Note: the PDK is modified. The flow below ran on ASAP7 with modified .lib files, in which the cells' delays, pin capacitances and power were randomly rescaled. The results are therefore not those of the original ASAP7. The other PDK files (.lef, .gds, wire RC) are unchanged.

<file path="config.mk">
export PLATFORM = asap7
export DESIGN_NAME = bus_rr_arbiter4
export DESIGN_NICKNAME = d
export VERILOG_FILES = /design/src/rtl/bus_rr_arbiter4_pkg.sv /design/src/rtl/bus_rr_arbiter4_rr_pick4.sv /design/src/rtl/busmux4x4.sv /design/src/rtl/bus_rr_arbiter4.sv
export SDC_FILE = /design/constraint.sdc
export NUM_CORES = 1
export LEC_CHECK = 0
export BUFFER_PORTS_ARGS = -buffer_cell BUFx2_ASAP7_75t_R
export CAP_MARGIN = 10
export CORE_MARGIN = 1
export CORE_UTILIZATION = 35
export CORNER = TC
export CTS_CLUSTER_DIAMETER = 10
export CTS_CLUSTER_SIZE = 28
export DETAILED_ROUTE_END_ITERATION = 10
export PLACE_DENSITY = 0.69
export SYNTH_ARGS = -nofsm -noshare
export SYNTH_HDL_FRONTEND = slang
export SYNTH_SLANG_ARGS = --single-unit
export TC_NLDM_LIB_FILES = /design/modified/asap7sc7p5t_AO_RVT_TT_nldm_211120.lib /design/modified/asap7sc7p5t_INVBUF_RVT_TT_nldm_220122.lib /design/modified/asap7sc7p5t_OA_RVT_TT_nldm_211120.lib /design/modified/asap7sc7p5t_SIMPLE_RVT_TT_nldm_211120.lib /design/modified/asap7sc7p5t_SEQ_RVT_TT_nldm_220123.lib
</file>
<file path="constraint.sdc">
# times in ps, capacitances in fF
create_clock -name clk -period 470 [get_ports clk]
set_input_delay 47 -clock clk [delete_from_list [all_inputs] [get_ports clk]]
set_output_delay 47 -clock clk [all_outputs]
set_load 2 [all_outputs]
</file>
<file path="src/rtl/bus_rr_arbiter4_pkg.sv">
// Shared lane geometry and FSM state type for the round-robin lane arbiter.
package bus_rr_arbiter4_pkg;

    localparam int unsigned LANE_W = 4;
    localparam int unsigned LANES  = 4;

    typedef enum logic [0:0] {
        StIdle,
        StGrant
    } arb_state_e;

endpackage

</file>
<file path="src/rtl/bus_rr_arbiter4_rr_pick4.sv">
// Round-robin winner selection: scan upward from last+1 with wrap.
module bus_rr_arbiter4_rr_pick4
    import bus_rr_arbiter4_pkg::*;
(
    input  logic [LANES-1:0] req,
    input  logic [1:0]       last,
    output logic [LANES-1:0] win_oh,
    output logic [1:0]       win_idx
);

    logic       found;
    logic [1:0] cand;

    // First requesting lane after the previous winner; 2-bit add wraps naturally.
    always_comb begin
        win_oh  = '0;
        win_idx = 2'd0;
        found   = 1'b0;
        cand    = 2'd0;
        for (int k = 1; k <= 4; k++) begin
            cand = last + 2'(k);
            if (!found && req[cand]) begin
                found   = 1'b1;
                win_idx = cand;
                win_oh  = 4'b0001 << cand;
            end
        end
    end

endmodule

</file>
<file path="src/rtl/busmux4x4.sv">
// Four-lane, 4-bit one-hot lane mux. A zero select yields a zero nibble.
module busmux4x4
    import bus_rr_arbiter4_pkg::*;
(
    input  logic [LANES-1:0]        sel,
    input  logic [LANES*LANE_W-1:0] lane_data,
    output logic [LANE_W-1:0]       mux_out
);

    // AND-OR reduction over the one-hot select.
    always_comb begin
        mux_out = '0;
        for (int i = 0; i < int'(LANES); i++) begin
            if (sel[i]) begin
                mux_out = mux_out | lane_data[i*LANE_W +: LANE_W];
            end
        end
    end

endmodule

</file>
<file path="src/rtl/bus_rr_arbiter4.sv">
// Round-robin arbiter with bounded bursts feeding a registered valid/ready output.
module bus_rr_arbiter4
    import bus_rr_arbiter4_pkg::*;
#(
    parameter int unsigned MAX_BURST = 4
) (
    input  logic                    clk,
    input  logic                    rst,
    input  logic [LANES-1:0]        req,
    input  logic [LANES*LANE_W-1:0] lane_data,
    input  logic                    out_ready,
    output logic [LANES-1:0]        sel,
    output logic [LANES-1:0]        grant,
    output logic [LANE_W-1:0]       data_out,
    output logic [1:0]              data_src,
    output logic                    data_valid,
    output logic                    busy
);

    arb_state_e          state_q, state_d;
    logic [LANES-1:0]    sel_q, sel_d;
    logic [1:0]          win_idx_q, win_idx_d;
    logic [1:0]          last_q, last_d;
    logic [3:0]          beat_cnt_q, beat_cnt_d;
    logic [LANE_W-1:0]   data_out_q, data_out_d;
    logic [1:0]          data_src_q, data_src_d;
    logic                data_valid_q, data_valid_d;

    logic [LANES-1:0]    pick_oh;
    logic [1:0]          pick_idx;
    logic [LANE_W-1:0]   mux_out;
    logic                capture;
    logic                burst_done;

    bus_rr_arbiter4_rr_pick4 u_pick (
        .req     (req),
        .last    (last_q),
        .win_oh  (pick_oh),
        .win_idx (pick_idx)
    );

    busmux4x4 u_mux (
        .sel       (sel_q),
        .lane_data (lane_data),
        .mux_out   (mux_out)
    );

    // A beat is taken only while the winner still requests and the output slot is free.
    assign capture    = (state_q == StGrant) && req[win_idx_q] && (!data_valid_q || out_ready);
    assign burst_done = capture && (beat_cnt_q == 4'(MAX_BURST - 1));

    // State register.
    always_ff @(posedge clk) begin
        if (rst) begin
            state_q <= StIdle;
        end else begin
            state_q <= state_d;
        end
    end

    // Next-state: arbitrate in idle, leave grant on request drop or full burst.
    always_comb begin
        state_d = state_q;
        case (state_q)
            StIdle: begin
                if (|req) begin
                    state_d = StGrant;
                end
            end
            StGrant: begin
                if (!req[win_idx_q] || burst_done) begin
                    state_d = StIdle;
                end
            end
            default: state_d = StIdle;
        endcase
    end

    // Datapath next values: grant bookkeeping, beat counter and output slot.
    always_comb begin
        sel_d        = sel_q;
        win_idx_d    = win_idx_q;
        last_d       = last_q;
        beat_cnt_d   = beat_cnt_q;
        data_out_d   = data_out_q;
        data_src_d   = data_src_q;
        data_valid_d = data_valid_q;

        if ((state_q == StIdle) && (|req)) begin
            sel_d      = pick_oh;
            win_idx_d  = pick_idx;
            last_d     = pick_idx;
            beat_cnt_d = 4'd0;
        end else if ((state_q == StGrant) && (state_d == StIdle)) begin
            sel_d = '0;
        end

        if (capture) begin
            beat_cnt_d   = beat_cnt_q + 4'd1;
            data_out_d   = mux_out;
            data_src_d   = win_idx_q;
            data_valid_d = 1'b1;
        end else if (out_ready) begin
            data_valid_d = 1'b0;
        end
    end

    // Datapath registers; reset also drops any beat still waiting downstream.
    always_ff @(posedge clk) begin
        if (rst) begin
            sel_q        <= '0;
            win_idx_q    <= 2'd0;
            last_q       <= 2'd3;
            beat_cnt_q   <= 4'd0;
            data_out_q   <= '0;
            data_src_q   <= 2'd0;
            data_valid_q <= 1'b0;
        end else begin
            sel_q        <= sel_d;
            win_idx_q    <= win_idx_d;
            last_q       <= last_d;
            beat_cnt_q   <= beat_cnt_d;
            data_out_q   <= data_out_d;
            data_src_q   <= data_src_d;
            data_valid_q <= data_valid_d;
        end
    end

    // Outputs are straight from registers.
    always_comb begin
        sel        = sel_q;
        grant      = sel_q;
        busy       = (state_q == StGrant);
        data_out   = data_out_q;
        data_src   = data_src_q;
        data_valid = data_valid_q;
    end

endmodule
</file>
<file path="asap7_excerpts/config.mk">
# Excerpt of asap7/config.mk
# A value set with ?= is a default, which the design's own settings replace.
export DONT_USE_CELLS          = *x1p*_ASAP7* *xp*_ASAP7*
export DONT_USE_CELLS          += SDF* ICG*
export MIN_ROUTING_LAYER       ?= M2
export MIN_CLK_ROUTING_LAYER   ?= M4
export MAX_ROUTING_LAYER       ?= M7
</file>
<file path="asap7_excerpts/tech.lef">
# Excerpt of asap7/lef/asap7_tech_1x_201209.lef
LAYER M2
  TYPE ROUTING ;
  DIRECTION HORIZONTAL ;
  WIDTH 0.018 ;
  PITCH 0.045 0.036 ;
END M2
LAYER M3
  TYPE ROUTING ;
  DIRECTION VERTICAL ;
  PITCH 0.036 ;
  WIDTH 0.018 ;
END M3
LAYER M4
  TYPE ROUTING ;
  DIRECTION HORIZONTAL ;
  PITCH 0.048 ;
  WIDTH 0.024 ;
END M4
LAYER M5
  TYPE ROUTING ;
  DIRECTION VERTICAL ;
  PITCH 0.048 ;
  WIDTH 0.024 ;
END M5
LAYER M6
  TYPE ROUTING ;
  DIRECTION HORIZONTAL ;
  PITCH 0.064 ;
  WIDTH 0.032 ;
END M6
LAYER M7
  TYPE ROUTING ;
  DIRECTION VERTICAL ;
  PITCH 0.064 ;
  WIDTH 0.032 ;
  TYPE ROUTING ;
  DIRECTION VERTICAL ;
END M7
# Excerpt of asap7/lef/asap7sc7p5t_28_R_1x_220121a.lef
SITE asap7sc7p5t
  CLASS CORE ;
  SIZE 0.054 BY 0.270 ;
END asap7sc7p5t
</file>
<file path="asap7_excerpts/setRC.tcl">
# Excerpt of asap7/setRC.tcl
# Resistance in kohm and capacitance in fF, per um of wire. Final timing uses extracted values instead.
set_layer_rc -layer M2 -resistance 4.62311E-02 -capacitance 1.84542E-01
set_layer_rc -layer M3 -resistance 3.63251E-02 -capacitance 1.53955E-01
set_layer_rc -layer M4 -resistance 2.03083E-02 -capacitance 1.89434E-01
set_layer_rc -layer M5 -resistance 1.93005E-02 -capacitance 1.71593E-01
set_layer_rc -layer M6 -resistance 1.18619E-02 -capacitance 1.76146E-01
set_layer_rc -layer M7 -resistance 1.25311E-02 -capacitance 1.47030E-01
set_wire_rc -signal -resistance 3.23151E-02 -capacitance 1.73323E-01
set_wire_rc -clock -resistance 5.13971E-02 -capacitance 1.44549E-01
</file>
<file path="asap7_excerpts/modified/cells.lib">
/* modified .lib: these are not the original PDK's values */
/* Excerpt of the modified library that the flow read. It holds, for a selection of cell families,
   the type with the most instances after synthesis of the first run. It also covers part of the
   worst setup path after layout of the first run. Delay tables are given for some arcs of that
   path, cut to the rows and columns near its slews and loads. Further tables are examples, with
   their first few index points only. All files have the units and conditions of the first.
   Everything else is left out. */
/* /design/modified/asap7sc7p5t_AO_RVT_TT_nldm_211120.lib (modified) */
library (asap7sc7p5t_AO_RVT_TT_nldm_211120) {
  delay_model : table_lookup;
  capacitive_load_unit (1,ff);
  leakage_power_unit : "1pW";
  time_unit : "1ps";
  voltage_unit : "1V";
  input_threshold_pct_fall : 50;
  input_threshold_pct_rise : 50;
  nom_voltage : 0.7;
  output_threshold_pct_fall : 50;
  output_threshold_pct_rise : 50;
  slew_lower_threshold_pct_fall : 10;
  slew_lower_threshold_pct_rise : 10;
  slew_upper_threshold_pct_fall : 90;
  slew_upper_threshold_pct_rise : 90;
  lu_table_template (delay_template_7x7_x1) {
    variable_1 : input_net_transition;
    variable_2 : total_output_net_capacitance;
  }
  cell (AO21x1_ASAP7_75t_R) {
    area : 0.08748;
    leakage_power () {
      value : 275.426;
    }
    pin (Y) {
      direction : output;
      function : "(A1 * A2) + (B)";
      max_capacitance : 46.08;
      timing () {
        related_pin : "A1";
        timing_sense : positive_unate;
        timing_type : combinational;
        cell_rise (delay_template_7x7_x1) {
          index_1 ("5, 10, 20");
          index_2 ("0.72, 1.44, 2.88");
          values ( \
            "32.9839, 39.4577, 51.2215", \
            "35.1755, 41.6463, 53.3992", \
            "39.2014, 45.679, 57.4558" \
          );
        }
      }
    }
    pin (A1) {
      direction : input;
      capacitance : 0.505983;
    }
    pin (A2) {
      direction : input;
      capacitance : 0.518718;
    }
    pin (B) {
      direction : input;
      capacitance : 0.519371;
    }
  }
}
/* /design/modified/asap7sc7p5t_INVBUF_RVT_TT_nldm_220122.lib (modified) */
library (asap7sc7p5t_INVBUF_RVT_TT_nldm_211120) {
  lu_table_template (delay_template_7x7_x1) {
    variable_1 : input_net_transition;
    variable_2 : total_output_net_capacitance;
  }
  cell (BUFx2_ASAP7_75t_R) {
    area : 0.0729;
    leakage_power () {
      value : 323.33;
    }
    pin (Y) {
      direction : output;
      function : "A";
      max_capacitance : 92.16;
      timing () {
        related_pin : "A";
        timing_sense : positive_unate;
        timing_type : combinational;
        cell_rise (delay_template_7x7_x1) {
          index_1 ("5, 10, 20");
          index_2 ("1.44, 2.88");
          values ( \
            "34.621, 41.3993", \
            "38.2552, 44.8911", \
            "44.8596, 51.5403" \
          );
        }
      }
    }
    pin (A) {
      direction : input;
      capacitance : 0.406052;
    }
  }
  cell (INVx1_ASAP7_75t_R) {
    area : 0.04374;
    leakage_power () {
      value : 116.642;
    }
    pin (Y) {
      direction : output;
      function : "!A";
      max_capacitance : 46.08;
      timing () {
        related_pin : "A";
        timing_sense : negative_unate;
        timing_type : combinational;
        cell_rise (delay_template_7x7_x1) {
          index_1 ("5, 10");
          index_2 ("0.72, 1.44");
          values ( \
            "10.637, 15.1555", \
            "13.397, 17.8885" \
          );
        }
      }
    }
    pin (A) {
      direction : input;
      capacitance : 0.495942;
    }
  }
}
/* /design/modified/asap7sc7p5t_OA_RVT_TT_nldm_211120.lib (modified) */
library (asap7sc7p5t_OA_RVT_TT_nldm_211120) {
  lu_table_template (delay_template_7x7_x1) {
    variable_1 : input_net_transition;
    variable_2 : total_output_net_capacitance;
  }
  power_lut_template (power_template_7x7_x1) {
    variable_1 : input_transition_time;
    variable_2 : total_output_net_capacitance;
  }
  cell (OA211x2_ASAP7_75t_R) {
    area : 0.11664;
    leakage_power () {
      value : 232.916;
    }
    pin (Y) {
      direction : output;
      function : "(A1 * B * C) + (A2 * B * C)";
      max_capacitance : 92.16;
      internal_power () {
        related_pin : "C";
        when : "(!A1 * A2 * B)";
        rise_power (power_template_7x7_x1) {
          index_1 ("5, 10");
          index_2 ("1.44, 2.88, 5.76");
          values ( \
            "0.144136, 0.148871, 0.15492", \
            "0.142627, 0.147468, 0.153932" \
          );
        }
      }
    }
    pin (A1) {
      direction : input;
      capacitance : 0.37095;
    }
    pin (A2) {
      direction : input;
      capacitance : 0.39285;
    }
    pin (B) {
      direction : input;
      capacitance : 0.299297;
    }
    pin (C) {
      direction : input;
      capacitance : 0.307385;
    }
  }
  cell (OAI21x1_ASAP7_75t_R) {
    area : 0.11664;
    pin (Y) {
      direction : output;
      function : "(!A1 * !A2) + (!B)";
      max_capacitance : 46.08;
      timing () {
        related_pin : "A1";
        timing_sense : negative_unate;
        timing_type : combinational;
        cell_rise (delay_template_7x7_x1) {
          index_1 ("40, 80");
          index_2 ("0.72, 1.44");
          values ( \
            "32.1636, 38.7577", \
            "42.3083, 50.9779" \
          );
        }
      }
    }
    pin (A1) {
      direction : input;
      capacitance : 0.845424;
    }
    pin (A2) {
      direction : input;
      capacitance : 0.723898;
    }
    pin (B) {
      direction : input;
      capacitance : 0.950524;
    }
  }
}
/* /design/modified/asap7sc7p5t_SIMPLE_RVT_TT_nldm_211120.lib (modified) */
library (asap7sc7p5t_SIMPLE_RVT_TT_nldm_211120) {
  lu_table_template (delay_template_7x7_x1) {
    variable_1 : input_net_transition;
    variable_2 : total_output_net_capacitance;
  }
  power_lut_template (power_template_7x7_x1) {
    variable_1 : input_transition_time;
    variable_2 : total_output_net_capacitance;
  }
  cell (AND3x1_ASAP7_75t_R) {
    area : 0.08748;
    leakage_power () {
      value : 274.067;
    }
    pin (Y) {
      direction : output;
      function : "(A * B * C)";
      max_capacitance : 46.08;
    }
    pin (A) {
      direction : input;
      capacitance : 0.495394;
    }
    pin (B) {
      direction : input;
      capacitance : 0.464533;
    }
    pin (C) {
      direction : input;
      capacitance : 0.463924;
    }
  }
  cell (AND4x1_ASAP7_75t_R) {
    area : 0.10206;
    pin (Y) {
      direction : output;
      function : "(A * B * C * D)";
      max_capacitance : 46.08;
      timing () {
        related_pin : "D";
        timing_sense : positive_unate;
        timing_type : combinational;
        cell_rise (delay_template_7x7_x1) {
          index_1 ("20, 40, 80");
          index_2 ("0.72, 1.44");
          values ( \
            "62.1875, 70.2447", \
            "67.233, 75.3967", \
            "74.8171, 83.1366" \
          );
        }
      }
    }
    pin (A) {
      direction : input;
      capacitance : 0.499481;
    }
    pin (B) {
      direction : input;
      capacitance : 0.464118;
    }
    pin (C) {
      direction : input;
      capacitance : 0.461415;
    }
    pin (D) {
      direction : input;
      capacitance : 0.476934;
    }
  }
  cell (NAND2x1_ASAP7_75t_R) {
    area : 0.08748;
    leakage_power () {
      value : 127.73;
    }
    pin (Y) {
      direction : output;
      function : "(!A) + (!B)";
      max_capacitance : 46.08;
      timing () {
        related_pin : "A";
        timing_sense : negative_unate;
        timing_type : combinational;
        cell_fall (delay_template_7x7_x1) {
          index_1 ("40, 80, 160");
          index_2 ("0.72, 1.44, 2.88");
          values ( \
            "15.8669, 19.5709, 25.8085", \
            "19.5422, 24.6155, 32.5982", \
            "22.9127, 30.105, 41.3041" \
          );
        }
      }
    }
    pin (A) {
      direction : input;
      capacitance : 0.792146;
    }
    pin (B) {
      direction : input;
      capacitance : 0.792265;
    }
  }
  cell (NOR2x1_ASAP7_75t_R) {
    area : 0.08748;
    leakage_power () {
      value : 202.695;
    }
    pin (Y) {
      direction : output;
      function : "(!A * !B)";
      max_capacitance : 46.08;
      timing () {
        related_pin : "A";
        timing_sense : negative_unate;
        timing_type : combinational;
        cell_rise (delay_template_7x7_x1) {
          index_1 ("5, 10, 20");
          index_2 ("0.72, 1.44, 2.88");
          values ( \
            "13.4844, 17.5607, 25.5911", \
            "15.669, 19.7775, 27.8496", \
            "19.1375, 23.7092, 31.8246" \
          );
        }
      }
    }
    pin (A) {
      direction : input;
      capacitance : 0.941278;
    }
    pin (B) {
      direction : input;
      capacitance : 0.956149;
    }
  }
  cell (OR3x1_ASAP7_75t_R) {
    area : 0.08748;
    leakage_power () {
      value : 250.918;
    }
    pin (Y) {
      direction : output;
      function : "(A) + (B) + (C)";
      max_capacitance : 46.08;
      timing () {
        related_pin : "B";
        timing_sense : positive_unate;
        timing_type : combinational;
        cell_fall (delay_template_7x7_x1) {
          index_1 ("40, 80");
          index_2 ("2.88, 5.76, 11.52, 23.04");
          values ( \
            "59.9302, 73.6664, 99.1006, 148.9", \
            "69.4268, 83.5696, 109.322, 159.177" \
          );
        }
      }
      internal_power () {
        related_pin : "C";
        rise_power (power_template_7x7_x1) {
          index_1 ("5, 10");
          index_2 ("0.72, 1.44");
          values ( \
            "0.0695508, 0.0724608", \
            "0.0669865, 0.0698424" \
          );
        }
      }
    }
    pin (A) {
      direction : input;
      capacitance : 0.591509;
    }
    pin (B) {
      direction : input;
      capacitance : 0.553062;
    }
    pin (C) {
      direction : input;
      capacitance : 0.553348;
    }
  }
}
/* /design/modified/asap7sc7p5t_SEQ_RVT_TT_nldm_220123.lib (modified) */
library (asap7sc7p5t_SEQ_RVT_TT_nldm_220123) {
  lu_table_template (delay_template_7x7) {
    variable_1 : input_net_transition;
    variable_2 : total_output_net_capacitance;
  }
  power_lut_template (passive_power_template_7x1) {
    variable_1 : input_transition_time;
  }
  cell (DFFHQNx1_ASAP7_75t_R) {
    area : 0.2916;
    leakage_power () {
      value : 369.877;
    }
    pin (QN) {
      direction : output;
      function : "IQN";
      max_capacitance : 46.08;
      timing () {
        related_pin : "CLK";
        timing_sense : non_unate;
        timing_type : rising_edge;
        cell_rise (delay_template_7x7) {
          index_1 ("40, 80, 160");
          index_2 ("2.88, 5.76, 11.52");
          values ( \
            "88.3201, 105.081, 134.878", \
            "97.6855, 114.452, 144.242", \
            "110.44, 127.215, 156.996" \
          );
        }
      }
    }
    pin (CLK) {
      direction : input;
      capacitance : 0.517462;
      internal_power () {
        when : "(!D * !QN)";
        fall_power (passive_power_template_7x1) {
          index_1 ("5, 10, 20");
          values ( \
            "0.464808, 0.462028, 0.45725" \
          );
        }
      }
    }
    pin (D) {
      direction : input;
      capacitance : 0.609116;
    }
    ff (IQN,IQNN) {
      clocked_on : "CLK";
      next_state : "!D";
    }
  }
}
</file>
(results with the modified .lib)
Word-level counts from Yosys, hierarchy flattened:

Index checks and enable logic that the tools add are counted.

* bits in registers: 20
* output and inout bits: 16

* reductions and logical operators: 19
* shift-type cells: 4
* add/subtract/negate cells: 4
* muxes and demuxes: 34
* magnitude comparators: 5
* eq/ne operators: 1
* bitwise operators: 5

Operators by type and width (count)
* 2-to-1 mux 4 bit: 12
* left shift 1 x 2 -> 4 bit, first input constant: 4
* less-than comparator 2 x 3 -> 1 bit, second input constant: 5
* 2-to-1 mux 1 bit: 12
* bitwise OR 4 bit: 3
* binary-select mux 1 bit (select 2 bit): 5
* logical AND 1 bit: 8
* 2-to-1 mux 2 bit: 4
* nonzero test 2 bit: 3
* zero test 1 bit: 5
* adder 2 bit, second input constant: 2
* adder 4 x 1 -> 4 bit, second input constant: 1
* equality test 4 x 2 -> 1 bit, second input constant: 1
* OR reduction 4 bit: 1
* adder 2 x 1 -> 2 bit, second input constant: 1
* logical OR 1 bit: 2
* inverter 1 bit: 2
* case mux 1 bit (2 select lines): 1

Logic depth before layout (Yosys ltp):

Gate-level depths: netlist of the first run.

* depth in word-level cells: 14
* depth in mapped cells: 9

By module:

Synthesis of the first run repeated with hierarchy kept, for this count alone.

* cell total of the unflattened synthesis: 168
* area total of the unflattened synthesis: 19.756 sq um

By module, submodules not included
* bus_rr_arbiter4: instances 1, cells each 126, area each 15.222 sq um
* bus_rr_arbiter4_rr_pick4: instances 1, cells each 34, area each 3.397 sq um
* busmux4x4: instances 1, cells each 8, area each 1.137 sq um

Least setup slack after synthesis of the first run:

No wires, ideal clock.

* kind: flip-flop to flip-flop
* start: register win_idx_q[1]
* end: register data_out_q[0], in the netlist data_out[0]
* path slack: 36.5 ps
* arrival time: 425.4 ps
* clock period less this slack: 433.5 ps
* required time: 461.8 ps
* stages on the path, launching flop included: 9
* cells stage by stage: DFFHQNx1 NAND2x1 OA211x2 BUFx6f OR3x1 BUFx6f OR3x1 OA211x2 BUFx6f

* cells in the longest elaborated chain, start to end: 4

RTL lines
* from (decl): line bus_rr_arbiter4.sv:22 `logic [1:0] win_idx_q, win_idx_d;`
* from (signal assigned): line bus_rr_arbiter4.sv:120 `win_idx_q <= win_idx_d;`
* binary-select mux 1 bit (select 2 bit): line bus_rr_arbiter4.sv:49 `assign capture = (state_q == StGrant) && req[win_idx_q] && (!data_valid_q || out_ready);`
* 2-to-1 mux 1 bit (not written as such): line bus_rr_arbiter4.sv:49
* logical AND 1 bit (2 in a row): line bus_rr_arbiter4.sv:49
* to (signal assigned): line bus_rr_arbiter4.sv:123 `data_out_q <= data_out_d;`
* to (decl): line bus_rr_arbiter4.sv:25 `logic [LANE_W-1:0] data_out_q, data_out_d;`

Every way passes these cells. The select of a mux whose other input is x is not followed.
A chain may end at the register's enable or synchronous reset.

Worst setup path in the final report of the first run:

* start: register win_idx_q[1]
* end: register beat_cnt_q[2]

* cells in the longest elaborated chain, start to end: 5
* elaborated cells between the ends (all ways): 6
* classes of those cells: mux: 3; reduce/logical: 3

RTL lines
* binary-select mux 1 bit (select 2 bit) (*): line bus_rr_arbiter4.sv:49
* 2-to-1 mux 1 bit (not written as such) (*): line bus_rr_arbiter4.sv:49
* logical AND 1 bit (*) (2 in a row): line bus_rr_arbiter4.sv:49
* 2-to-1 mux 4 bit / nonzero test 2 bit (equally long branches)
* to (signal assigned): line bus_rr_arbiter4.sv:122 `beat_cnt_q <= beat_cnt_d;`
* to (decl): line bus_rr_arbiter4.sv:24 `logic [3:0] beat_cnt_q, beat_cnt_d;`

Mark *: on every way between the ends. The rest lies on a longest branch, timed or not. The select of a mux whose other input is x is not followed.

Use of the excerpt's cells after synthesis of the first run:

Cells by type
* INVx1: count 22, total area 0.962 sq um
* DFFHQNx1: count 20, total area 5.832 sq um
* OR3x1: count 14, total area 1.225 sq um
* BUFx2: count 14, total area 1.021 sq um
* OA211x2: count 11, total area 1.283 sq um
* NAND2x1: count 11, total area 0.962 sq um
* AO21x1: count 10, total area 0.875 sq um
* OAI21x1: count 4, total area 0.467 sq um
* AND3x1: count 4, total area 0.350 sq um
* NOR2x1: count 3, total area 0.262 sq um
* AND4x1: count 2, total area 0.204 sq um
* types not in the excerpt (25): count 63, total area 7.844 sq um
* total: count 178, total area 21.287 sq um

Worst setup path after layout of the first run, arc by arc:

Extracted parasitics: loads include the wires, and delays are computed at the effective capacitance, not at the whole load.

* kind: flip-flop to flip-flop
* launch clock arrival: 100.3 ps

Arcs
* DFFHQNx1: pins CLK to QN, edge in and out rise to rise, wire delay to the input 0.0 ps, input slew 75.4 ps, fanout 6, load capacitance 3.84 fF, arc delay 101.9 ps, arrival at the output 202.3 ps
* NAND2x1: pins A to Y, edge in and out rise to fall, wire delay to the input 0.6 ps, input slew 58.4 ps, fanout 2, load capacitance 0.90 fF, arc delay 18.6 ps, arrival at the output 221.5 ps
* OA211x2: pins B to Y, edge in and out fall to fall, wire delay to the input 0.0 ps, input slew 21.7 ps, fanout 5, load capacitance 4.09 fF, arc delay 78.2 ps, arrival at the output 299.7 ps
* OR3x1: pins B to Y, edge in and out fall to fall, wire delay to the input 0.4 ps, input slew 41.4 ps, fanout 10, load capacitance 7.14 fF, arc delay 79.8 ps, arrival at the output 379.9 ps
* OAI21x1: pins A1 to Y, edge in and out fall to rise, wire delay to the input 0.2 ps, input slew 75.5 ps, fanout 1, load capacitance 0.80 fF, arc delay 42.1 ps, arrival at the output 422.3 ps
* AND4x1: pins D to Y, edge in and out rise to rise, wire delay to the input 0.1 ps, input slew 47.0 ps, fanout 1, load capacitance 0.66 fF, arc delay 67.9 ps, arrival at the output 490.2 ps

* arrival time: 490.3 ps
* required time: 550.5 ps
* path slack: 60.2 ps

(results with the modified .lib)
==> run summary, run 1 <==
Worst path top cell family by delay: simple AND/OR/NAND/NOR gates
Synth warnings: 1
Maximum vdd drop: 0.00125 V
CP Capture Type: register
Worst-Skew Late Latency: 101 ps
R2R cell count: 5
Leading cell types in the layout, fill and taps excluded: BUFx2 (43), INVx1 (22), DFFHQNx1 (20), OR3x1 (14)
R2R Setup Slk: 60 ps
Leakage Power: 0.0377 uW
Tmin final: 410 ps
Max_cap viols: 0
Post-synth top flop: DFFHQNx1
First-pass GRT wire length: 683 microns
Setup bufs post-CTS: 0
Site Rows: 28
Register area: 5.83 sq um
Synth area leaders: DFFHQNx1 (27%), BUFx6f (7.5%), OA211x2 (6.0%), OR3x1 (5.8%), AO22x1 (4.9%)
R2R Path End: beat_cnt_q[2]$_SDFFE_PP0P_
Worst hold start: rst
Filler cells: 314
CTS tree: built
#FFs+latches synth: 20
Most common cell after layout, fill and taps aside: BUFx2
Startpoint Class: register
Post-synthesis net count: 201
Hold path cells: 3
P&R area growth vs syn: 10.1%
Number of buffers and inverters on the critical path: 0
Setup CP Type: reg2reg
GRT overflow: 0
CTS buffer count: 3
Worst Hold Path EP: grant[3]$_SDFFE_PP0P_
Dpl ws: 56.4 ps
CTS H-tree depth: 1
Vias in the first global route: 1437
Total Neg Setup Slack: 0 ps
Initial Util: 0.365
Total Wirelength: 419 microns
Async SR Flop Fraction: 0
Period utilization: 0.872
Post-synth cell types: 36
CTS root buffer: BUFx2
Final Max Slew Viols: 0
RD Place Congestion: 0.531
Max clock buf depth: 2
Post-layout util: 0.401
Setup-failing EPs final: 0
Worst path slowest cell: DFFHQNx1
Rel. slew slack: 0.545
Post-route cell area: 23.4 sq um
Chip height: 9.80 microns
Tot GR Track Use: 0.0540
Die width: 9.80 microns
Diode count: 0
Max frequency: 2.44 GHz
Core ar.: 58.4 sq um
Sink Count: 20
Largest net degree at the start of global routing: 16
Gate Count Post-Synth: 178
Mapped cell area: 21.3 sq um
Vias/cell: 6.27
Seq/Total Area, Yosys: 0.274
Die area: 96.0 sq um
CP Cell Sequence: NAND2x1, OA211x2, OR3x1, OAI21x1, AND4x1
Hold WC Path Type: in2reg
Cell Area, Placed: 23.0 sq um
Vias: 1580
Power Density: 5300 nW/um^2
TritonRoute pass-1 iters: 2
Arr. time, crit path: 490 ps
Nets@finish: 220
Final hold violations: 0
Share of the synthesized area in the top cell type: 0.274
Share of cells above drive strength 1: 0.403
Crit path largest cell delay: 102 ps
# DRC: 0
Mean Syn Cell Area: 0.120 sq um
RSZ-0062 raised after global routing: no
Fin Clk Skew: 9.01 ps
Worst EP required: 550 ps
Fin worst setup slack: 60.2 ps
Area leader, netlist: DFFHQNx1
Multi-input gate area: 11.4 sq um
Antenna Nets Post-Route: 0
Status: complete, no violations
DR iter-0 viols: 29
Post-DP HPWL: 329 microns
Worst reg2reg path startpoint: win_idx_q[1]$_SDFFE_PP0P_
Worst-path fanout max: 10
I/O pins: 39
I/O Buffers: 38
Clk slew on worst S/H paths: 75 ps
WL/cell: 1.66 microns
Tightest Pin Transition: 146 ps
## state kept, by name (all words and copies together), names as in the netlist
name	count
win_idx_q	2
beat_cnt_q	4
last_q	2
grant	4
busy	1
data_valid	1
data_out	4
data_src	2
## Yosys cell counts (all sizes together) (4+ instances only)
library cell,count
NAND2,12
BUF,27
AOI21,4
OAI21,4
OA21,7
AO22,8
OA211,11
DFFHQN,20
AO21,10
INV,25
OR2,5
OR4,4
AND3,4
OR3,14
## layout make-up
cell class / instances / area share
flip-flops and latches: 20 / 0.249
multi-input cells: 106 / 0.487
inverters: 25 / 0.0523
clock buffers: 3 / 0.00933
clock inverters: 1 / 0.00249
repair buffers: 41 / 0.131
well taps: 56 / 0.0697
## kinds of logic after synthesis
logic type / after synthesis / share of synthesized area
buffers and inverters: 52 / 0.190
flip-flops: 20 / 0.274
AO/OA/AOI/OAI: 54 / 0.303
AND/OR/NAND/NOR: 52 / 0.232
## worst max-delay path by stage
stage / from / to / slack, ps / depth (start not counted)
after floorplan: win_idx_q[1]$_SDFFE_PP0P_ / data_out[0]$_SDFFE_PP0P_ / 36 / 8
after global placement: req[3] / beat_cnt_q[2]$_SDFFE_PP0P_ / 62 / 6
after detailed placement: req[3] / beat_cnt_q[2]$_SDFFE_PP0P_ / 56 / 6
after CTS: busy$_SDFF_PP0_ / beat_cnt_q[2]$_SDFFE_PP0P_ / 57 / 5
after global routing: busy$_SDFF_PP0_ / beat_cnt_q[2]$_SDFFE_PP0P_ / 44 / 5
final: win_idx_q[1]$_SDFFE_PP0P_ / beat_cnt_q[2]$_SDFFE_PP0P_ / 60 / 5
## metrics by stage
stage	total power (uW)	cells	hold slack (ps)
after floorplan	100	178	83.4
after global placement	102	246	93.9
after detailed placement	102	246	93.1
after CTS	125	252	30.7
after global routing	129	252	31.7
final	124	252	32.7
## routing by layer
| layer | vias up | wire length, microns | global-route usage |
|---|---|---|---|
| M5 | 2 | 15 | 0.0157 |
| M4 | 24 | 35 | 0.0230 |
| M6 | 0 | 0 | 0 |
| M1 | 646 | - | - |
| M2 | 826 | 180 | 0.127 |
| M3 | 82 | 188 | 0.0982 |
| M7 | - | 0 | 0 |
## worst min-delay path: cells and delay by family
family          cells  cell delay [ps]
compound gates      1               31
buf+inv             2               87
## report_power, final
group	leakage (uW)	internal, uW	switching (uW)
registers	0.00719	47.1	3.80
clock network	0.000602	7.21	16.2
logic	0.0300	24.3	25.6
## repair_timing
action / CTS / global route
gates resized for setup: 0 / 0
hold buffers: 2 / 0
endpoints found under the hold margin: 4 / 0
(Power assumes the default switching activity.)
==> inputs of run 2 (changes only) <==
Settings changed: BUFFER_PORTS_ARGS -buffer_cell BUFx2_ASAP7_75t_R to default, DONT_BUFFER_PORTS from default to 1, PLACE_DENSITY 0.69 to 0.63.
(results with the modified .lib)
==> run 2 against run 1 <==
  * Critical path type unchanged
  * Critical endpoint is now grant[1]$_SDFFE_PP0P_
  * Worst setup slack got worse by 0.65 ps
  * Clock skew fell by 0.45 ps
  * Via count shrank 5.9%
  * Routed wire length decreased by 6.9%
  * Sequential cell count did not move
  * Clock power down 6%
  * Power is 6.9% lower
  * Sequential share of layout area is 2.7 points higher
==> run summary, run 2 (synthesis gave the netlist of run 1 again) <==
Hold WC Path Type: in2reg
P&R area growth vs syn: -0.823%
Filler cells: 311
Die width: 9.80 microns
RD Place Congestion: 0.496
RSZ-0062 raised after global routing: no
Arr. time, crit path: 487 ps
WL/cell: 1.77 microns
Power Density: 5480 nW/um^2
First-pass GRT wire length: 633 microns
Vias in the first global route: 1322
GRT overflow: 0
Period utilization: 0.873
Worst path slowest cell: DFFHQNx1
Rel. slew slack: 0.517
Setup-failing EPs final: 0
Site Rows: 28
CP Capture Type: register
DR iter-0 viols: 33
Share of cells above drive strength 1: 0.287
CP Cell Sequence: AO21x1, OA21x2, OA22x2, OR3x1, BUFx2, AOI21x1
Final Max Slew Viols: 0
Setup CP Type: reg2reg
Maximum vdd drop: 0.000981 V
Worst path top cell family by delay: compound AO/OA/AOI/OAI gates
Startpoint Class: register
Initial Util: 0.365
Max clock buf depth: 2
Nets@finish: 189
Vias/cell: 6.75
Most common cell after layout, fill and taps aside: INVx1
Worst-path fanout max: 12
CTS tree: built
Post-DP HPWL: 296 microns
Core ar.: 58.4 sq um
Crit path largest cell delay: 123 ps
Tmin final: 410 ps
R2R Setup Slk: 60 ps
Max_cap viols: 0
Status: complete, no violations
Sink Count: 20
Clk slew on worst S/H paths: 72 ps
Worst-Skew Late Latency: 99 ps
Leakage Power: 0.0316 uW
Hold slack: 7.41 ps
Tot GR Track Use: 0.0501
Diode count: 0
TritonRoute pass-1 iters: 2
Fin Clk Skew: 8.56 ps
Total Neg Setup Slack: 0 ps
Largest net degree at the start of global routing: 16
I/O pins: 39
# DRC: 0
CTS H-tree depth: 1
Antenna Nets Post-Route: 0
Chip height: 9.80 microns
Max frequency: 2.44 GHz
CTS buffer count: 3
Number of buffers and inverters on the critical path: 1
Vias: 1486
Total Wirelength: 390 microns
I/O Buffers: 0
CTS root buffer: BUFx2
Setup bufs post-CTS: 0
Die area: 96.0 sq um
Leading cell types in the layout, fill and taps excluded: INVx1 (22), DFFHQNx1 (20), OR3x1 (14), BUFx2 (12)
Tightest Pin Transition: 154 ps
Final hold violations: 0
Worst EP required: 547 ps
Post-layout util: 0.362
run 2: cell type report:
class | count | area [sq um] | share of cell area
repair buffers | 10 | 0.802 | 0.0380
multi-input cells | 106 | 11.4 | 0.540
flip-flops and latches | 20 | 5.83 | 0.276
well taps | 56 | 1.63 | 0.0773
inverters | 25 | 1.22 | 0.0580
clock buffers | 3 | 0.219 | 0.0104
run 2: metrics by stage:
| step | worst slack [ps] | total power, uW | instance area (sq um) | std cells |
|---|---|---|---|---|
| 2_1_floorplan | 36.5 | 100 | 21.3 | 178 |
| 3_3_place_gp | 84.0 | 93.3 | 20.2 | 208 |
| 3_5_place_dp | 77.2 | 93.3 | 20.2 | 208 |
| 4_1_cts | 57.6 | 116 | 21.1 | 220 |
| 5_1_grt | 40.5 | 120 | 21.1 | 220 |
| 6_report | 59.5 | 116 | 21.1 | 220 |
run 2: worst paths after layout:
path / from / endpoint / depth (start not counted)
worst max register to register: last_q[0]$_SDFFE_PP1P_ / grant[1]$_SDFFE_PP0P_ / 6
worst min register to register: grant[1]$_SDFFE_PP0P_ / grant[1]$_SDFFE_PP0P_ / 2
worst max-delay path: last_q[0]$_SDFFE_PP1P_ / grant[1]$_SDFFE_PP0P_ / 6
worst min-delay path: req[0] / win_idx_q[0]$_SDFFE_PP0P_ / 3
run 2: per-layer routing:
| metal | share of wire | track usage | routed length (microns) |
|---|---|---|---|
| M6 | 0 | 0 | 0 |
| M5 | 0.018 | 0.0105 | 7 |
| M2 | 0.43 | 0.118 | 166 |
| M4 | 0.12 | 0.0281 | 48 |
| M7 | 0 | 0 | 0 |
| M3 | 0.43 | 0.0885 | 168 |
run 2: what timing repair did:
action / 4_1_cts / 5_1_grt
hold buffers: 9 / 0
endpoints found under the hold margin: 11 / 0
gates resized for setup: 0 / 0
run 2: tightest hold or removal path: stages:
cell and delay, ps:
INVx1 17, AOI221x1 40, AOI211x1 32
run 2: power breakdown:
part / total (uW) / internal (uW) / leakage (uW) / switching (uW)
combinational: 42.6 / 19.4 / 0.0239 / 23.2
sequential: 50.8 / 47.0 / 0.00719 / 3.78
clock: 22.2 / 6.66 / 0.000485 / 15.5
total: 116 / 73.1 / 0.0316 / 42.5
==> inputs of run 3 (changes only) <==
Settings changed: REMOVE_ABC_BUFFERS from default to 1.
(results with the modified .lib)
==> run 3 against run 2 <==
  * Combinational power grew 3%
  * Critical endpoint is now beat_cnt_q[2]$_SDFFE_PP0P_
  * Fmax is 1.8% higher
  * Largest power group unchanged
  * Sequential power is essentially flat
  * Die area unchanged
==> run summary, run 3 (synthesis gave the netlist of run 1 again) <==
Antenna Nets Post-Route: 0
R2R cell count: 5
Worst path top cell family by delay: simple AND/OR/NAND/NOR gates
P&R area growth vs syn: 0.273%
Max clock buf depth: 2
Worst-path fanout max: 10
Max_cap viols: 0
Clk slew on worst S/H paths: 80 ps
WL M3: 183 microns
First-pass GRT wire length: 673 microns
Max frequency: 2.48 GHz
Diode count: 0
Startpoint Class: register
Hold WC Path Type: in2reg
Leading cell types in the layout, fill and taps excluded: INVx1 (22), DFFHQNx1 (20), OR3x1 (14), BUFx2 (12)
TritonRoute pass-1 iters: 3
Hold path cells: 3
Die width: 9.80 microns
Worst-Skew Late Latency: 103 ps
Maximum vdd drop: 0.00134 V
Tmin final: 403 ps
Initial Util: 0.365
Status: complete, no violations
GRT overflow: 0
Most common cell after layout, fill and taps aside: INVx1
DR iter-0 viols: 30
Vias/cell: 6.70
Filler cells: 296
CP Cell Sequence: NAND2x1, OA211x2, OR3x1, OAI21x1, AND4x1
Post-layout util: 0.366
Setup CP Type: reg2reg
Period utilization: 0.858
Final Max Slew Viols: 0
Setup-failing EPs final: 0
Sink Count: 20
R2R Setup Slk: 67 ps
Fin Clk Skew: 8.90 ps
Site Rows: 28
Crit path largest cell delay: 102 ps
Post-DP HPWL: 300 microns
CTS buffer count: 3
I/O pins: 39
Die area: 96.0 sq um
Tot GR Track Use: 0.0546
Total Wirelength: 416 microns
Worst path slowest cell: DFFHQNx1
Total Neg Setup Slack: 0 ps
Final hold violations: 0
Tightest Pin Transition: 149 ps
# DRC: 0
Largest net degree at the start of global routing: 16
Vias: 1487
Arr. time, crit path: 489 ps
Core ar.: 58.4 sq um
Worst EP required: 556 ps
Vias in the first global route: 1363
Setup bufs post-CTS: 0
CP Capture Type: register
Nets@finish: 190
RSZ-0062 raised after global routing: no
CTS H-tree depth: 1
I/O Buffers: 0
Share of cells above drive strength 1: 0.295
CTS tree: built
CTS root buffer: BUFx2
Rel. slew slack: 0.536
Routed wl M4: 47 microns
Leakage Power: 0.0323 uW
CP Depth: 5
Chip height: 9.80 microns
Number of buffers and inverters on the critical path: 0
Routed M2 length: 171 microns
Power Density: 5630 nW/um^2
WL/cell: 1.87 microns
RD Place Congestion: 0.500
run 3: through the flow:
step	hold WS, ps	setup slack [ps]	std cells	power, uW	cell area [sq um]
6_report	3.45	66.6	222	120	21.3
5_1_grt	3.71	56.0	222	125	21.3
4_1_cts	3.00	68.4	222	121	21.3
3_5_place_dp	48.2	86.0	209	94.1	20.4
3_3_place_gp	47.5	88.9	209	94.0	20.4
2_1_floorplan	44.8	93.8	151	87.7	18.5
run 3: path summary, 6_finish.rpt:
path,startpoint,end
max,win_idx_q[1]$_SDFFE_PP0P_,beat_cnt_q[2]$_SDFFE_PP0P_
min,req[0],win_idx_q[0]$_SDFFE_PP0P_
max reg2reg,win_idx_q[1]$_SDFFE_PP0P_,beat_cnt_q[2]$_SDFFE_PP0P_
min reg2reg,grant[1]$_SDFFE_PP0P_,grant[1]$_SDFFE_PP0P_
run 3: timing repair:
action | in CTS | in global routing
gates resized for setup | 0 | 0
endpoints found under the hold margin | 11 | 0
hold buffers | 9 | 0
run 3: area by class of cell:
class                   count  area, sq um  share of cell area
clock inverters             1       0.0875             0.00410
inverters                  25         1.22              0.0574
well taps                  56         1.63              0.0765
clock buffers               3        0.219              0.0102
repair buffers             11        0.948              0.0444
flip-flops and latches     20         5.83               0.273
multi-input cells         106         11.4               0.534
run 3: power by group:
part | total, uW | switching (uW) | internal [uW]
combinational | 43.7 | 23.5 | 20.1
sequential | 50.8 | 3.69 | 47.1
clock | 25.7 | 17.9 | 7.80
run 3: metal layers:
| layer | track usage | vias to the layer above | share of wire |
|---|---|---|---|
| M3 | 0.0985 | 95 | 0.44 |
| M2 | 0.126 | 788 | 0.41 |
| M4 | 0.0272 | 18 | 0.11 |
| M5 | 0.0148 | 0 | 0.034 |
| M7 | 0 | - | 0 |
| M6 | 0 | 0 | 0 |
| M1 | - | 586 | - |
run 3: tightest hold or removal path, stage by stage:
cell      delay (ps)
INVx1             18
AOI221x1          42
AOI211x1          31
